File: src/rtl/id_ex_stage_buf.sv
// ID/EX valid/ready stage register with 2-entry skid buffer, sync flush, bubble-zeroed control.
// Latency: 1 falling edge from accept into an empty stage; 1 instruction/cycle while out_ready_i=1.
// Backpressure: in_ready_o = !skid.valid, registered; optional stall counter under ID_EX_STALL_STAT_EN.
module id_ex_stage_buf #(
    parameter int DATA_W  = 32,
    parameter int NUM_CH  = 3,
    parameter int CTRL_W  = 8,
    parameter int REG_W   = 5,
    parameter int NUM_REG = 4
) (
    input  logic                      clk_i,
    input  logic                      rst_i,
    input  logic                      flush_i,
    input  logic                      in_valid_i,
    output logic                      in_ready_o,
    input  logic [NUM_CH*DATA_W-1:0]  in_data_i,
    input  logic [CTRL_W-1:0]         in_ctrl_i,
    input  logic [NUM_REG*REG_W-1:0]  in_reg_i,
    output logic                      out_valid_o,
    input  logic                      out_ready_i,
    output logic [NUM_CH*DATA_W-1:0]  out_data_o,
    output logic [CTRL_W-1:0]         out_ctrl_o,
    output logic [NUM_REG*REG_W-1:0]  out_reg_o,
    output logic [1:0]                occupancy_o
`ifdef ID_EX_STALL_STAT_EN
    ,
    output logic [15:0]               stall_cnt_o
`endif
);

    localparam int DW = NUM_CH * DATA_W;
    localparam int RW = NUM_REG * REG_W;

    logic          m_vld, s_vld;
    logic [DW-1:0] m_data, s_data;
    logic [CTRL_W-1:0] m_ctrl, s_ctrl;
    logic [RW-1:0] m_reg, s_reg;

    logic accept, consume;

    assign accept  = in_valid_i & ~s_vld;
    assign consume = m_vld & out_ready_i;

    // Pipeline-register convention: state moves on the falling edge.
    always_ff @(negedge clk_i) begin
        if (rst_i) begin
            m_vld  <= 1'b0;
            s_vld  <= 1'b0;
            m_data <= '0;
            s_data <= '0;
            m_ctrl <= '0;
            s_ctrl <= '0;
            m_reg  <= '0;
            s_reg  <= '0;
        end else if (flush_i) begin
            m_vld <= 1'b0;
            s_vld <= 1'b0;
        end else begin
            case ({m_vld, s_vld})
                2'b00: begin
                    if (accept) begin
                        m_vld  <= 1'b1;
                        m_data <= in_data_i;
                        m_ctrl <= in_ctrl_i;
                        m_reg  <= in_reg_i;
                    end
                end
                2'b10: begin
                    if (accept && consume) begin
                        m_data <= in_data_i;
                        m_ctrl <= in_ctrl_i;
                        m_reg  <= in_reg_i;
                    end else if (accept) begin
                        s_vld  <= 1'b1;
                        s_data <= in_data_i;
                        s_ctrl <= in_ctrl_i;
                        s_reg  <= in_reg_i;
                    end else if (consume) begin
                        m_vld <= 1'b0;
                    end
                end
                2'b11: begin
                    if (consume) begin
                        s_vld  <= 1'b0;
                        m_data <= s_data;
                        m_ctrl <= s_ctrl;
                        m_reg  <= s_reg;
                    end
                end
                default: begin
                    // Skid without main is unreachable; recover to empty.
                    m_vld <= 1'b0;
                    s_vld <= 1'b0;
                end
            endcase
        end
    end

    assign in_ready_o  = ~s_vld;
    assign out_valid_o = m_vld;
    assign out_data_o  = m_data;
    assign out_reg_o   = m_reg;
    // A bubble must never carry write enables into execute.
    assign out_ctrl_o  = m_vld ? m_ctrl : '0;
    assign occupancy_o = {1'b0, m_vld} + {1'b0, s_vld};

`ifdef ID_EX_STALL_STAT_EN
    logic [15:0] stall_cnt;

    always_ff @(negedge clk_i) begin
        if (rst_i) begin
            stall_cnt <= '0;
        end else if (m_vld && !out_ready_i && stall_cnt != 16'hFFFF) begin
            stall_cnt <= stall_cnt + 16'd1;
        end
    end

    assign stall_cnt_o = stall_cnt;
`endif

endmodule

File: config.mk
export PLATFORM = asap7
export DESIGN_NAME = id_ex_stage_buf
export DESIGN_NICKNAME = d
export VERILOG_FILES = /design/src/rtl/id_ex_stage_buf.sv
export SDC_FILE = /design/constraint.sdc
export NUM_CORES = 1
export LEC_CHECK = 0
export BUFFER_PORTS_ARGS = -buffer_cell BUFx3_ASAP7_75t_R
export CAP_MARGIN = 20
export CORE_MARGIN = 0.5
export CORE_UTILIZATION = 40
export CORNER = BC
export CTS_CLUSTER_DIAMETER = 8
export CTS_CLUSTER_SIZE = 25
export DETAILED_ROUTE_END_ITERATION = 6
export PLACE_DENSITY = 0.68
export SLEW_MARGIN = 10
export SYNTH_ARGS = -nofsm -noshare
export SYNTH_HDL_FRONTEND = slang
export SYNTH_SLANG_ARGS = --single-unit
File: constraint.sdc
# times in ps, capacitances in fF
create_clock -name clk_i -period 250 [get_ports clk_i]
set_clock_uncertainty 10 [all_clocks]
set_input_delay 0 -clock clk_i [delete_from_list [all_inputs] [get_ports clk_i]]
set_output_delay 0 -clock clk_i [all_outputs]
set_load 5 [all_outputs]
File: asap7_excerpts/config.mk
# Excerpt of asap7/config.mk
# The design's config.mk overrides what is set with ?=.
export DONT_USE_CELLS          = *x1p*_ASAP7* *xp*_ASAP7*
export DONT_USE_CELLS          += SDF* ICG*
export PLACE_DENSITY ?= 0.60
export MIN_ROUTING_LAYER       ?= M2
export MIN_CLK_ROUTING_LAYER   ?= M4
export MAX_ROUTING_LAYER       ?= M7
File: asap7_excerpts/tech.lef
# Excerpt of asap7/lef/asap7_tech_1x_201209.lef
LAYER M1
  TYPE ROUTING ;
  DIRECTION VERTICAL ;
  PITCH 0.036 ;
  WIDTH 0.018 ;
END M1
LAYER M2
  TYPE ROUTING ;
  DIRECTION HORIZONTAL ;
  WIDTH 0.018 ;
  PITCH 0.045 0.036 ;
END M2
LAYER M3
  TYPE ROUTING ;
  DIRECTION VERTICAL ;
  PITCH 0.036 ;
  WIDTH 0.018 ;
END M3
LAYER M4
  TYPE ROUTING ;
  DIRECTION HORIZONTAL ;
  PITCH 0.048 ;
  WIDTH 0.024 ;
END M4
LAYER M5
  TYPE ROUTING ;
  DIRECTION VERTICAL ;
  PITCH 0.048 ;
  WIDTH 0.024 ;
END M5
LAYER M6
  TYPE ROUTING ;
  DIRECTION HORIZONTAL ;
  PITCH 0.064 ;
  WIDTH 0.032 ;
END M6
LAYER M7
  TYPE ROUTING ;
  DIRECTION VERTICAL ;
  PITCH 0.064 ;
  WIDTH 0.032 ;
  TYPE ROUTING ;
  DIRECTION VERTICAL ;
END M7
# Excerpt of asap7/lef/asap7sc7p5t_28_R_1x_220121a.lef
SITE asap7sc7p5t
  CLASS CORE ;
  SIZE 0.054 BY 0.270 ;
END asap7sc7p5t
File: asap7_excerpts/setRC.tcl
# Excerpt of asap7/setRC.tcl
# kohm/um and fF/um, for estimates until the routed wires are extracted.
set_layer_rc -layer M2 -resistance 4.62311E-02 -capacitance 1.84542E-01
set_layer_rc -layer M3 -resistance 3.63251E-02 -capacitance 1.53955E-01
set_layer_rc -layer M4 -resistance 2.03083E-02 -capacitance 1.89434E-01
set_layer_rc -layer M5 -resistance 1.93005E-02 -capacitance 1.71593E-01
set_layer_rc -layer M6 -resistance 1.18619E-02 -capacitance 1.76146E-01
set_layer_rc -layer M7 -resistance 1.25311E-02 -capacitance 1.47030E-01
set_wire_rc -signal -resistance 3.23151E-02 -capacitance 1.73323E-01
set_wire_rc -clock -resistance 5.13971E-02 -capacitance 1.44549E-01
File: asap7_excerpts/cells.lib
/* Parts of the Liberty data used for synthesis and timing (excerpt, values as in the source). It
   holds, for a selection of cell families, the type with the most total area after synthesis of the
   first run. Units and nominal conditions, the same in each file, are given once. Everything else
   is left out. */
/* asap7/lib/NLDM/asap7sc7p5t_AO_RVT_FF_nldm_211120.lib.gz */
library (asap7sc7p5t_AO_RVT_FF_nldm_211120) {
  delay_model : table_lookup;
  capacitive_load_unit (1,ff);
  leakage_power_unit : "1pW";
  time_unit : "1ps";
  voltage_unit : "1V";
  nom_temperature : 0;
  nom_voltage : 0.77;
  operating_conditions (PVT_0P77V_0C) {
    process : 1;
    temperature : 0;
    voltage : 0.77;
  }
  cell (AOI211x1_ASAP7_75t_R) {
    area : 0.17496;
    leakage_power () {
      value : 49.4074;
    }
    pin (Y) {
      direction : output;
      function : "(!A1 * !B * !C) + (!A2 * !B * !C)";
    }
    pin (A1) {
      direction : input;
      capacitance : 0.91577;
    }
    pin (A2) {
      direction : input;
      capacitance : 0.997;
    }
    pin (B) {
      direction : input;
      capacitance : 0.975073;
    }
    pin (C) {
      direction : input;
      capacitance : 1.05968;
    }
  }
}
/* asap7/lib/NLDM/asap7sc7p5t_OA_RVT_FF_nldm_211120.lib.gz */
library (asap7sc7p5t_OA_RVT_FF_nldm_211120) {
  cell (OA211x2_ASAP7_75t_R) {
    area : 0.11664;
    leakage_power () {
      value : 109.87;
    }
    pin (Y) {
      direction : output;
      function : "(A1 * B * C) + (A2 * B * C)";
    }
    pin (A1) {
      direction : input;
      capacitance : 0.541166;
    }
    pin (A2) {
      direction : input;
      capacitance : 0.570419;
    }
    pin (B) {
      direction : input;
      capacitance : 0.437017;
    }
    pin (C) {
      direction : input;
      capacitance : 0.447261;
    }
  }
}
/* asap7/lib/NLDM/asap7sc7p5t_SEQ_RVT_FF_nldm_220123.lib */
library (asap7sc7p5t_SEQ_RVT_FF_nldm_220123) {
  cell (DFFLQNx1_ASAP7_75t_R) {
    area : 0.2916;
    leakage_power () {
      value : 150.698;
    }
    pin (QN) {
      direction : output;
      function : "IQN";
    }
    pin (CLK) {
      direction : input;
      capacitance : 0.522936;
    }
    pin (D) {
      direction : input;
      capacitance : 0.620617;
    }
    ff (IQN,IQNN) {
      clocked_on : "!CLK";
      next_state : "!D";
    }
  }
}
# Word level (Yosys, flattened, before mapping)
# Cells that the tools add are included.
# W data, S select, Z words.
[op_classes]
n_eq_ne = 9
n_bitwise = 7
addsub = 1
n_reduce_logical = 8
muxes = 20
[op_table]
columns = ["cell", "n"]
rows = [
  ["$mux W96", 3],
  ["$pmux W96 S3", 1],
  ["$mux W20", 3],
  ["$pmux W20 S3", 1],
  ["$mux W8", 4],
  ["$pmux W8 S3", 1],
  ["$ne A2 B2 Y1 const B", 7],
  ["$reduce_and A5 Y1", 2],
  ["$reduce_and A4 Y1", 2],
  ["$pmux W1 S3", 2],
  ["$mux W1", 5],
  ["$not A1 Y1", 5],
  ["$eq A2 B2 Y1 const B", 2],
  ["$reduce_bool A3 Y1", 1],
  ["$add A1 B1 Y2", 1],
  ["$and A1 B1 Y1", 2],
  ["$logic_not A2 Y1", 1],
  ["$reduce_or A2 Y1", 1],
  ["$logic_and A1 B1 Y1", 1],
]
[totals]
input_bits = 129
regBits = 250
output_inout_bits = 128
wordCells = 53

# Logic depth before layout (Yosys ltp)
# Gate-level depths: netlist of the first run.
[depth]
ltp_word = 5
mapped_depth = 8
mapped_depth_nobuf = 4

# Use of the excerpt's cells after synthesis of the first run
[synth_cells_by_type]
columns = ["lib_cell", "n", "area_um2"]
rows = [
  ["DFFLQNx1", 250, 72.900],
  ["AOI211x1", 125, 21.870],
  ["OA211x2", 125, 14.580],
  ["types not in the excerpt (12)", 759, 62.577],
  ["total", 1259, 171.927],
]

==> results.toml, run 1 <==
[clock_tree]
ctsHoldBuffers = 0
cts.sink_count = 250
cts-buffers-inserted = 19
root_buffer = "BUFx4"
clkTransAtPathRegs_ps = 19
cts_tree = "done"
clock_latency_ps = 75
clockBufferDepth = 3
htreeDepth = 1

[floorplanning]
die_area_um2 = 472
dieHeight_um = 21.7
num_rows = 76
initial_core_util_pct = 40.5
core_area_um2 = 424
dieWidth_um = 21.7
ioPinCount = 257

[synth]
syn-num-nets = 1388
syn_inst = 1259
syn_area_um2 = 172
synth_warnings = 1
synth_ff_type = "DFFLQNx1"
ys_seq_elements = 250
ys_async_sr_fraction_pct = 0
netlist_top_cells_area = "DFFLQNx1 (42%), AOI211x1 (13%), OA211x2 (8.5%)"
yosysUniqueCellTypes = 15
synthTopCellsByCount = "DFFLQNx1 (250), NOR2x1 (135), AO21x1 (127)"
ys_seq_area_share_pct = 42.4
synth_top_cell_by_area = "DFFLQNx1"
syn_area_per_cell_um2 = 0.137
yosys.cell_count.top_type = "DFFLQNx1"
synthDominantCellAreaShare_pct = 42.4

[layout]
final_cell_count_no_fill = 1693
synthToLayoutAreaGrowth_pct = 22.6
drive_above_1_share_pct = 43.7
nets = 1658
diodes = 0
fin_area_um2 = 211

[worst_setup_path]
start_kind = "flop"
end_kind = "output pin"
path_class = "flop to output pin"
rr_worst_depth = 9
worstReg2RegStart = "out_valid_o$_SDFFE_NP0P_"
critPathLaunch = "out_valid_o$_SDFFE_NP0P_"
cp_max_fo = 6
arrival_ps = 305
cp.required_ps = 240

[placed_design]
io_buffers = 256
gp_congestion = 0.545
dp.cells = 1629
dpl_cell_area_um2 = 199
hpwl_um = 2560

[min_path]
holdPathStages = 2
hold_path.class = "flop to flop"
hp-start = "out_data_o[11]$_SDFFE_NP0P_"

[job]
cap_violations = 0

[sta]
rsz0062_at_grt = "true"
tightest_slew_ps = 138
finalHoldViolations = 0
maxSlewHeadroom_pct = 56.8
drv_slew = 0
holdWs_ps = 41.2
layout_setup_ws_ps = -64.8
setup_viol = 128

[drt]
route.m4.wl_um = 313
wirelength_um = 3620
first_pass_iters = 2
viasPerCell = 7.15
first_iter_violations = 203
ant_nets = 0
wl_m2_um = 1500
num_vias = 12100
drc = 0
dr_wl_m3_um = 1690
wire_per_inst_um = 2.14

[status]
violations = "setup timing"
status = "complete, but fails checks"

[global_routing]
grt_pass1_wl_um = 5730
grt_pass1_vias = 11400
grt_max_degree = 74
grt.total_usage_pct = 9.06
overflow = 0

[power_and_ir_drop]
ir_worst_vdd_mv = 5.71
leakage_nw = 131
cellPowerDensity_mw_per_mm2 = 16400
power.total_mw = 3.46
path summary, 6_finish.rpt:
kind / to / slack (ps)
min reg2reg: out_data_o[11]$_SDFFE_NP0P_ / 41
max: out_ctrl_o[3] / -65
max reg2reg: out_data_o[2]$_SDFFE_NP0P_ / 0.1
min: out_data_o[11]$_SDFFE_NP0P_ / 41
through the flow:
step / setup TNS [ps] / util, % / setup WS (ps)
floorplan: -264 / - / -2.01
global placement: -3837 / 46.9 / -24.1
detailed placement: -4022 / 46.9 / -25.9
CTS: -4511 / 49.4 / -67.9
global route: -5150 / 49.7 / -74.4
finish: -4115 / 49.7 / -64.8
repair_timing:
item,in CTS,in global routing
gates resized for setup,33,4
pin swaps,1,1
endpoints found under the setup margin,128,138
setup buffers,19,13
logic make-up (layout without fill, tap and decap cells):
kind of cell / count (synthesis) / after routing / share of synthesized area [%]
AOI/OAI and AO/OA: 501 / 501 / 35.0
and+or+nand+nor: 262 / 262 / 13.4
DFF: 250 / 250 / 42.4
buffers and inverters: 245 / 527 / 9.11
xor gates and xnor gates: 1 / 1 / 0.0933
metal layers:
| metal | share of wire [%] | track usage, % |
|---|---|---|
| M7 | 0 | 0 |
| M6 | 0 | 0 |
| M5 | 3.1 | 2.02 |
| M4 | 8.6 | 2.40 |
| M3 | 47 | 17.7 |
| M2 | 42 | 22.2 |
layout by cell type, fill, tap and decap left out, types with 2 or more instances in the layout:
master and n:
AO21x1 125, BUFx24 3, BUFx8 16, OA21x2 124, BUFx6f 69, OA211x2 125
DFFLQNx1 249, INVx1 118, BUFx3 304, NAND2x1 125, AO21x2 2, INVx5 2
CKINVDCx14 2, AOI211x1 125, NOR2x1 126, NOR2x2 10, BUFx4 3
report_power, final:
| group | internal, mW | leakage, nW | switching, mW |
|---|---|---|---|
| Combinational | 0.333 | 84.0 | 0.321 |
| Sequential | 1.57 | 40.9 | 0.0408 |
| Clock | 0.566 | 5.73 | 0.630 |
worst max-delay path, cell delays in order (launching register included):
cell      delay [ps]
DFFLQNx1          46
BUFx6f            19
BUFx6f            16
NOR2x2             8
BUFx6f            15
layout make-up:
cell class              count  area, um2
flip-flops and latches    250       72.9
clock inverters             9       2.64
clock buffers              24       4.72
repair buffers            374       36.9
multi-input cells         764       83.9
fillers                  2020        214
inverters                 120       5.29
well taps                 152       4.43
Power figures use the tool's default switching activity.
==> inputs of run 2 (changes only) <==
--- a/config.mk
+++ b/config.mk
@@ -11,9 +11,9 @@
 export CORE_UTILIZATION = 40
 export CORNER = BC
 export CTS_CLUSTER_DIAMETER = 8
-export CTS_CLUSTER_SIZE = 25
 export DETAILED_ROUTE_END_ITERATION = 6
 export PLACE_DENSITY = 0.68
+export SETUP_SLACK_MARGIN = 30.0
 export SLEW_MARGIN = 10
 export SYNTH_ARGS = -nofsm -noshare
 export SYNTH_HDL_FRONTEND = slang
==> constraint.sdc (replaced) <==
# times in ps, capacitances in fF
create_clock -name clk_i -period 335 [get_ports clk_i]
set_clock_uncertainty 10 [all_clocks]
set_input_delay 0 -clock clk_i [delete_from_list [all_inputs] [get_ports clk_i]]
set_output_delay 0 -clock clk_i [all_outputs]
set_load 5 [all_outputs]
==> results.toml, run 2 (synthesized netlist as in run 1, its figures left out) <==
[worst_setup_path]
cp.required_ps = 325
critPathBufInv = 2
crit_cells = 3
path_class = "flop to output pin"
slowest_stage = "DFFLQNx2"
end_kind = "output pin"
cpLargestDelayFamily = "flip-flops"
start_kind = "flop"
cp_max_fo = 7
rr_worst_depth = 8
max_stage_delay_ps = 52
arrival_ps = 348
crit_chain = "BUFx6f > NOR2x1 > BUFx3"

[sta]
setup_viol = 12
maxSlewHeadroom_pct = 28.5
finalSetupTns_ps = -234
tightest_slew_ps = 229
drv_slew = 0
finalHoldViolations = 0
rsz0062_at_grt = "true"
layout_setup_ws_ps = -22.5

[power_and_ir_drop]
ir_worst_vdd_mv = 3.99
internal_power_mw = 2.03
power.total_mw = 2.71
power.switching_uw = 681
combinationalPowerShare_pct = 17.5
p_sw_share_pct = 25.1
cellPowerDensity_mw_per_mm2 = 13000
clkPwrFrac_pct = 37.9
leakage_nw = 127
seqPwrFrac_pct = 44.6

[global_routing]
grt_pass1_vias = 11500
grt_max_degree = 122
grt_most_used_layer = "M2"
overflow = 0
grt.total_usage_pct = 9.19
m2_usage_pct = 22.2
grtUsagem3_pct = 18.0
grtUsagem4_pct = 2.60
grt_pass1_wl_um = 5780

[clock_tree]
root_buffer = "BUFx4"
cts-buffers-inserted = 30
clockBufferDepth = 3
htreeDepth = 1
clkTransAtPathRegs_ps = 12
cts_tree = "done"
clock_latency_ps = 78
ctsHoldBuffers = 0
cts.sink_count = 250

[status]
violations = "setup timing"
status = "complete, but fails checks"

[layout]
layout_commonest_cell = "BUFx3"
mostFrequentLayoutCells = "BUFx3 (316), DFFLQNx1 (248), NOR2x1 (134)"
diodes = 0
n_fill_cell = 2067
multi_input_area_um2 = 83.5
fin_area_um2 = 208
nets = 1645
post-route-util_pct = 49.0
synthToLayoutAreaGrowth_pct = 21.0
final_cell_count_no_fill = 1692
final-seq-area_um2 = 72.9
drive_above_1_share_pct = 43.1

[drt]
drc = 0
wirelength_um = 3790
first_iter_violations = 157
first_pass_iters = 4
ant_nets = 0
viasPerCell = 7.24
wire_per_inst_um = 2.24
num_vias = 12200

[floorplanning]
num_rows = 76
dieHeight_um = 21.7
initial_core_util_pct = 40.5
dieWidth_um = 21.7
ioPinCount = 257
die_area_um2 = 472
core_area_um2 = 424

[placed_design]
hpwl_um = 2500
dpl_cell_area_um2 = 196
dp.cells = 1607
io_buffers = 256
gp_congestion = 0.549

[min_path]
hold_path.class = "flop to flop"
holdPathStages = 2

[job]
cap_violations = 0
[run 2: cell count changes in the layout (fill, tap and decap cells not counted), sizes merged]
| cell | before | now |
|---|---|---|
| CKINVDC | 6 | 0 |
| BUF | 398 | 405 |
| INV | 123 | 121 |
[run 2: worst paths after layout]
path                                    start  slack [ps]                     endpoint
setup / recovery     out_valid_o$_SDFFE_NP0P_         -23                out_ctrl_o[2]
hold / removal    out_data_o[23]$_SDFFE_NP0P_          42  out_data_o[23]$_SDFFE_NP0P_
setup reg to reg     out_valid_o$_SDFFE_NP0P_          23  out_data_o[63]$_SDFFE_NP0P_
hold reg to reg   out_data_o[23]$_SDFFE_NP0P_          42  out_data_o[23]$_SDFFE_NP0P_
[run 2: timing repair]
item / 4_1_cts / 5_1_grt
endpoints found under the setup margin: 128 / 155
pin swaps: 1 / 0
resized for setup: 9 / 9
gates cloned: 0 / 4
setup buffers: 13 / 11
[run 2: worst register-to-register path: stages (launching register included)]
cell and delay (ps):
DFFLQNx2 49, BUFx3 21, NOR2x2 9, BUFx6f 19
BUFx16f 77, BUFx16f 78, NOR2x1 10, AO21x1 13
AOI211x1 13
[run 2: power by group through the flow]
stage | logic (mW) | clock network (mW) | registers (mW)
2_1_floorplan | 0.317 | 0 | 1.23
3_3_place_gp | 0.462 | 0 | 1.24
3_5_place_dp | 0.463 | 0 | 1.24
4_1_cts | 0.471 | 1.04 | 1.21
5_1_grt | 0.492 | 1.08 | 1.21
6_report | 0.473 | 1.03 | 1.21
[run 2: stage by stage]
| stage | setup WS [ps] | hold WS (ps) |
|---|---|---|
| CTS | -29.0 | 41.9 |
| finish | -22.5 | 41.7 |
| detailed placement | 8.50 | 41.9 |
| global route | -34.1 | 43.3 |
| global placement | 8.55 | 41.8 |
| floorplan | 30.3 | 40.9 |
[run 2: area by class of cell]
class	count	share of cell area (%)
tap	152	2.13
inverter	120	2.53
multi-input combinational	764	40.1
clock buffer	55	3.95
clock inverter	1	0.0350
sequential	250	35.1
timing repair buffer	350	16.2
[run 2: per-layer routing]
metal	wire length (um)	vias up	part of all wire, %
M7	0	-	0
M4	355	172	9.4
M3	1770	698	47
M6	0	0	0
M5	125	0	3.3
M1	-	4821	-
M2	1540	6553	41
==> inputs of run 3 (changes only) <==
--- a/config.mk
+++ b/config.mk
@@ -5,14 +5,15 @@
 export SDC_FILE = /design/constraint.sdc
 export NUM_CORES = 1
 export LEC_CHECK = 0
+export ABC_AREA = 1
 export BUFFER_PORTS_ARGS = -buffer_cell BUFx3_ASAP7_75t_R
-export CAP_MARGIN = 20
+export CAP_MARGIN = 10
 export CORE_MARGIN = 0.5
 export CORE_UTILIZATION = 40
 export CORNER = BC
 export CTS_CLUSTER_DIAMETER = 8
 export DETAILED_ROUTE_END_ITERATION = 6
-export PLACE_DENSITY = 0.68
+export PLACE_DENSITY = 0.67
 export SETUP_SLACK_MARGIN = 30.0
 export SLEW_MARGIN = 10
 export SYNTH_ARGS = -nofsm -noshare
==> results.toml, run 3 <==
[status]
status = "complete, but fails checks"
violations = "setup timing"

[clock_tree]
clockBufferDepth = 3
clkTransAtPathRegs_ps = 15
cts_tree = "done"
root_buffer = "BUFx8"
cts.sink_count = 250
htreeDepth = 1
ctsHoldBuffers = 0
clock_latency_ps = 71
cts-buffers-inserted = 23

[sta]
setup_viol = 12
rsz0062_at_grt = "true"
maxSlewHeadroom_pct = 21.8
drv_slew = 0
finalHoldViolations = 0
layout_setup_ws_ps = -26.2
tightest_slew_ps = 250

[synth]
yosys.cell_count.top_type = "OAI21x1"
netlist_top_cells_area = "DFFLQNx1 (36%), OAI21x1 (21%), NOR2x1 (11%)"
ys_seq_elements = 250
syn_area_um2 = 203
synth_ff_type = "DFFLQNx1"
ys_seq_area_share_pct = 35.9
ys_async_sr_fraction_pct = 0
syn-num-nets = 1673
syn_area_per_cell_um2 = 0.131
synth_warnings = 1
yosysUniqueCellTypes = 19
synthTopCellsByCount = "OAI21x1 (373), NOR2x1 (258), DFFLQNx1 (250)"
synth_top_cell_by_area = "DFFLQNx1"
syn_inst = 1544
synthDominantCellAreaShare_pct = 35.9

[power_and_ir_drop]
leakage_nw = 168
seqPwrFrac_pct = 39.0
combinationalPowerShare_pct = 18.5
ir_worst_vdd_mv = 5.39
power.switching_uw = 939
power.total_mw = 3.03
cellPowerDensity_mw_per_mm2 = 11500
internal_power_mw = 2.09
clkPwrFrac_pct = 42.5
p_sw_share_pct = 31.0

[floorplanning]
core_area_um2 = 503
dieWidth_um = 23.5
ioPinCount = 257
initial_core_util_pct = 40.3
dieHeight_um = 23.5
die_area_um2 = 553
num_rows = 83

[global_routing]
grt_pass1_vias = 14300
grt_pass1_wl_um = 7440
grt_max_degree = 59
grtUsagem4_pct = 2.73
grt_most_used_layer = "M2"
grtUsagem3_pct = 20.1
m2_usage_pct = 25.5
grt.total_usage_pct = 10.2
overflow = 0

[worst_setup_path]
arrival_ps = 351
cp.required_ps = 325
start_kind = "flop"
max_stage_delay_ps = 60
critPathLaunch = "out_valid_o$_SDFFE_NP0P_"
crit_chain = "BUFx12f > NOR2x2 > BUFx6f"
cp_max_fo = 7
path_class = "flop to output pin"
critPathBufInv = 2
worstReg2RegStart = "s_vld$_SDFFE_NP0P_"
cpLargestDelayFamily = "flip-flops"
slowest_stage = "DFFLQNx3"
end_kind = "output pin"

[drt]
first_pass_iters = 3
viasPerCell = 7.13
wirelength_um = 4720
num_vias = 15100
first_iter_violations = 171
wire_per_inst_um = 2.24
ant_nets = 0
drc = 0

[layout]
drive_above_1_share_pct = 33.8
final_cell_count_no_fill = 2111
nets = 2057
synthToLayoutAreaGrowth_pct = 29.7
layout_commonest_cell = "OAI21x1"
diodes = 0
n_fill_cell = 2395
mostFrequentLayoutCells = "OAI21x1 (373), BUFx3 (364), NOR2x1 (250), DFFLQNx1 (248), BUFx6f (143)"

[job]
cap_violations = 0

[placed_design]
dp.cells = 1907
hpwl_um = 3200
io_buffers = 256
gp_congestion = 0.543

[min_path]
hold_path.class = "flop to flop"
hp-start = "s_ctrl[4]$_SDFFE_NP0P_"
-- run 3: changes by cell type in the layout (fill, tap and decap cells not counted), moves of 86 or more --
cell      delta
BUFx6f     +116
OAI21x1    +373
NAND3x1    +124
OA21x2     -123
OA211x2    -124
INVx2       +86
AOI211x1   -125
NAND2x1    -123
AOI21x1    +126
NOR2x1     +116
-- run 3: timing repair --
action | 4_1_cts | 5_1_grt
gates resized for setup | 286 | 16
setup buffers | 101 | 60
endpoints found under the setup margin | 128 | 166
pin swaps | 7 | 0
cloned | 1 | 0
-- run 3: cell type report --
| class | instances | area (um2) | area share [%] |
|---|---|---|---|
| Timing Repair Buffer | 510 | 53.3 | 20.3 |
| Sequential cell | 250 | 73.0 | 27.7 |
| Tap cell | 166 | 4.84 | 1.84 |
| Clock buffer | 25 | 7.45 | 2.83 |
| Inverter | 129 | 7.00 | 2.66 |
| Multi-Input combinational cell | 1014 | 113 | 43.0 |
| Clock inverter | 17 | 4.36 | 1.66 |
-- run 3: final timing paths --
kind | endpoint | slack, ps | cells past startpoint
setup / recovery | out_ctrl_o[0] | -26 | 3
hold / removal | m_ctrl[4]$_SDFFE_NP0P_ | 39 | 3
setup reg to reg | s_data[73]$_SDFFE_NP0P_ | 21 | 9
hold reg to reg | m_ctrl[4]$_SDFFE_NP0P_ | 39 | 3
-- run 3: through the flow --
stage	worst slack, ps	utilization (%)	hold WS (ps)	setup TNS [ps]	cell area (um2)
after floorplan	17.7	-	41.7	0	203
after global placement	14.9	45.5	40.8	0	229
after detailed placement	12.7	45.5	41.1	0	229
after CTS	-28.3	51.1	39.2	-300	257
after global routing	-34.5	52.3	41.5	-360	263
final	-26.2	52.3	39.3	-263	263
-- run 3: logic make-up after synthesis --
| group | after synthesis | synth area share [%] |
|---|---|---|
| buffers and inverters | 280 | 8.55 |
| AOI/OAI and AO/OA | 625 | 34.1 |
| DFF | 250 | 35.9 |
| xor gates and xnor gates | 1 | 0.0791 |
| and+or+nand+nor | 388 | 21.3 |
-- run 3: worst register-to-register path, stage delays in order, from the launching register on --
cell and delay (ps):
DFFLQNx3 55, BUFx6f 19, BUFx3 16, BUFx6f 24, AND2x2 78, NAND3x2 14, BUFx6f 20, BUFx6f 29
AO21x1 33, NOR2x1 7
-- run 3: layer usage --
| metal | wire (um) | up-vias |
|---|---|---|
| M7 | 0 | - |
| M6 | 0 | 0 |
| M5 | 109 | 0 |
| M4 | 432 | 161 |
| M3 | 2250 | 789 |
| M2 | 1930 | 8226 |
| M1 | - | 5885 |
-- run 3: power by group through the flow --
stage	sequential, mW	combinational [mW]	clock [mW]
after global routing	1.18	0.584	1.34
final	1.18	0.562	1.29
after CTS	1.18	0.544	1.30
after detailed placement	1.21	0.485	0
after floorplan	1.21	0.332	0
after global placement	1.21	0.483	0
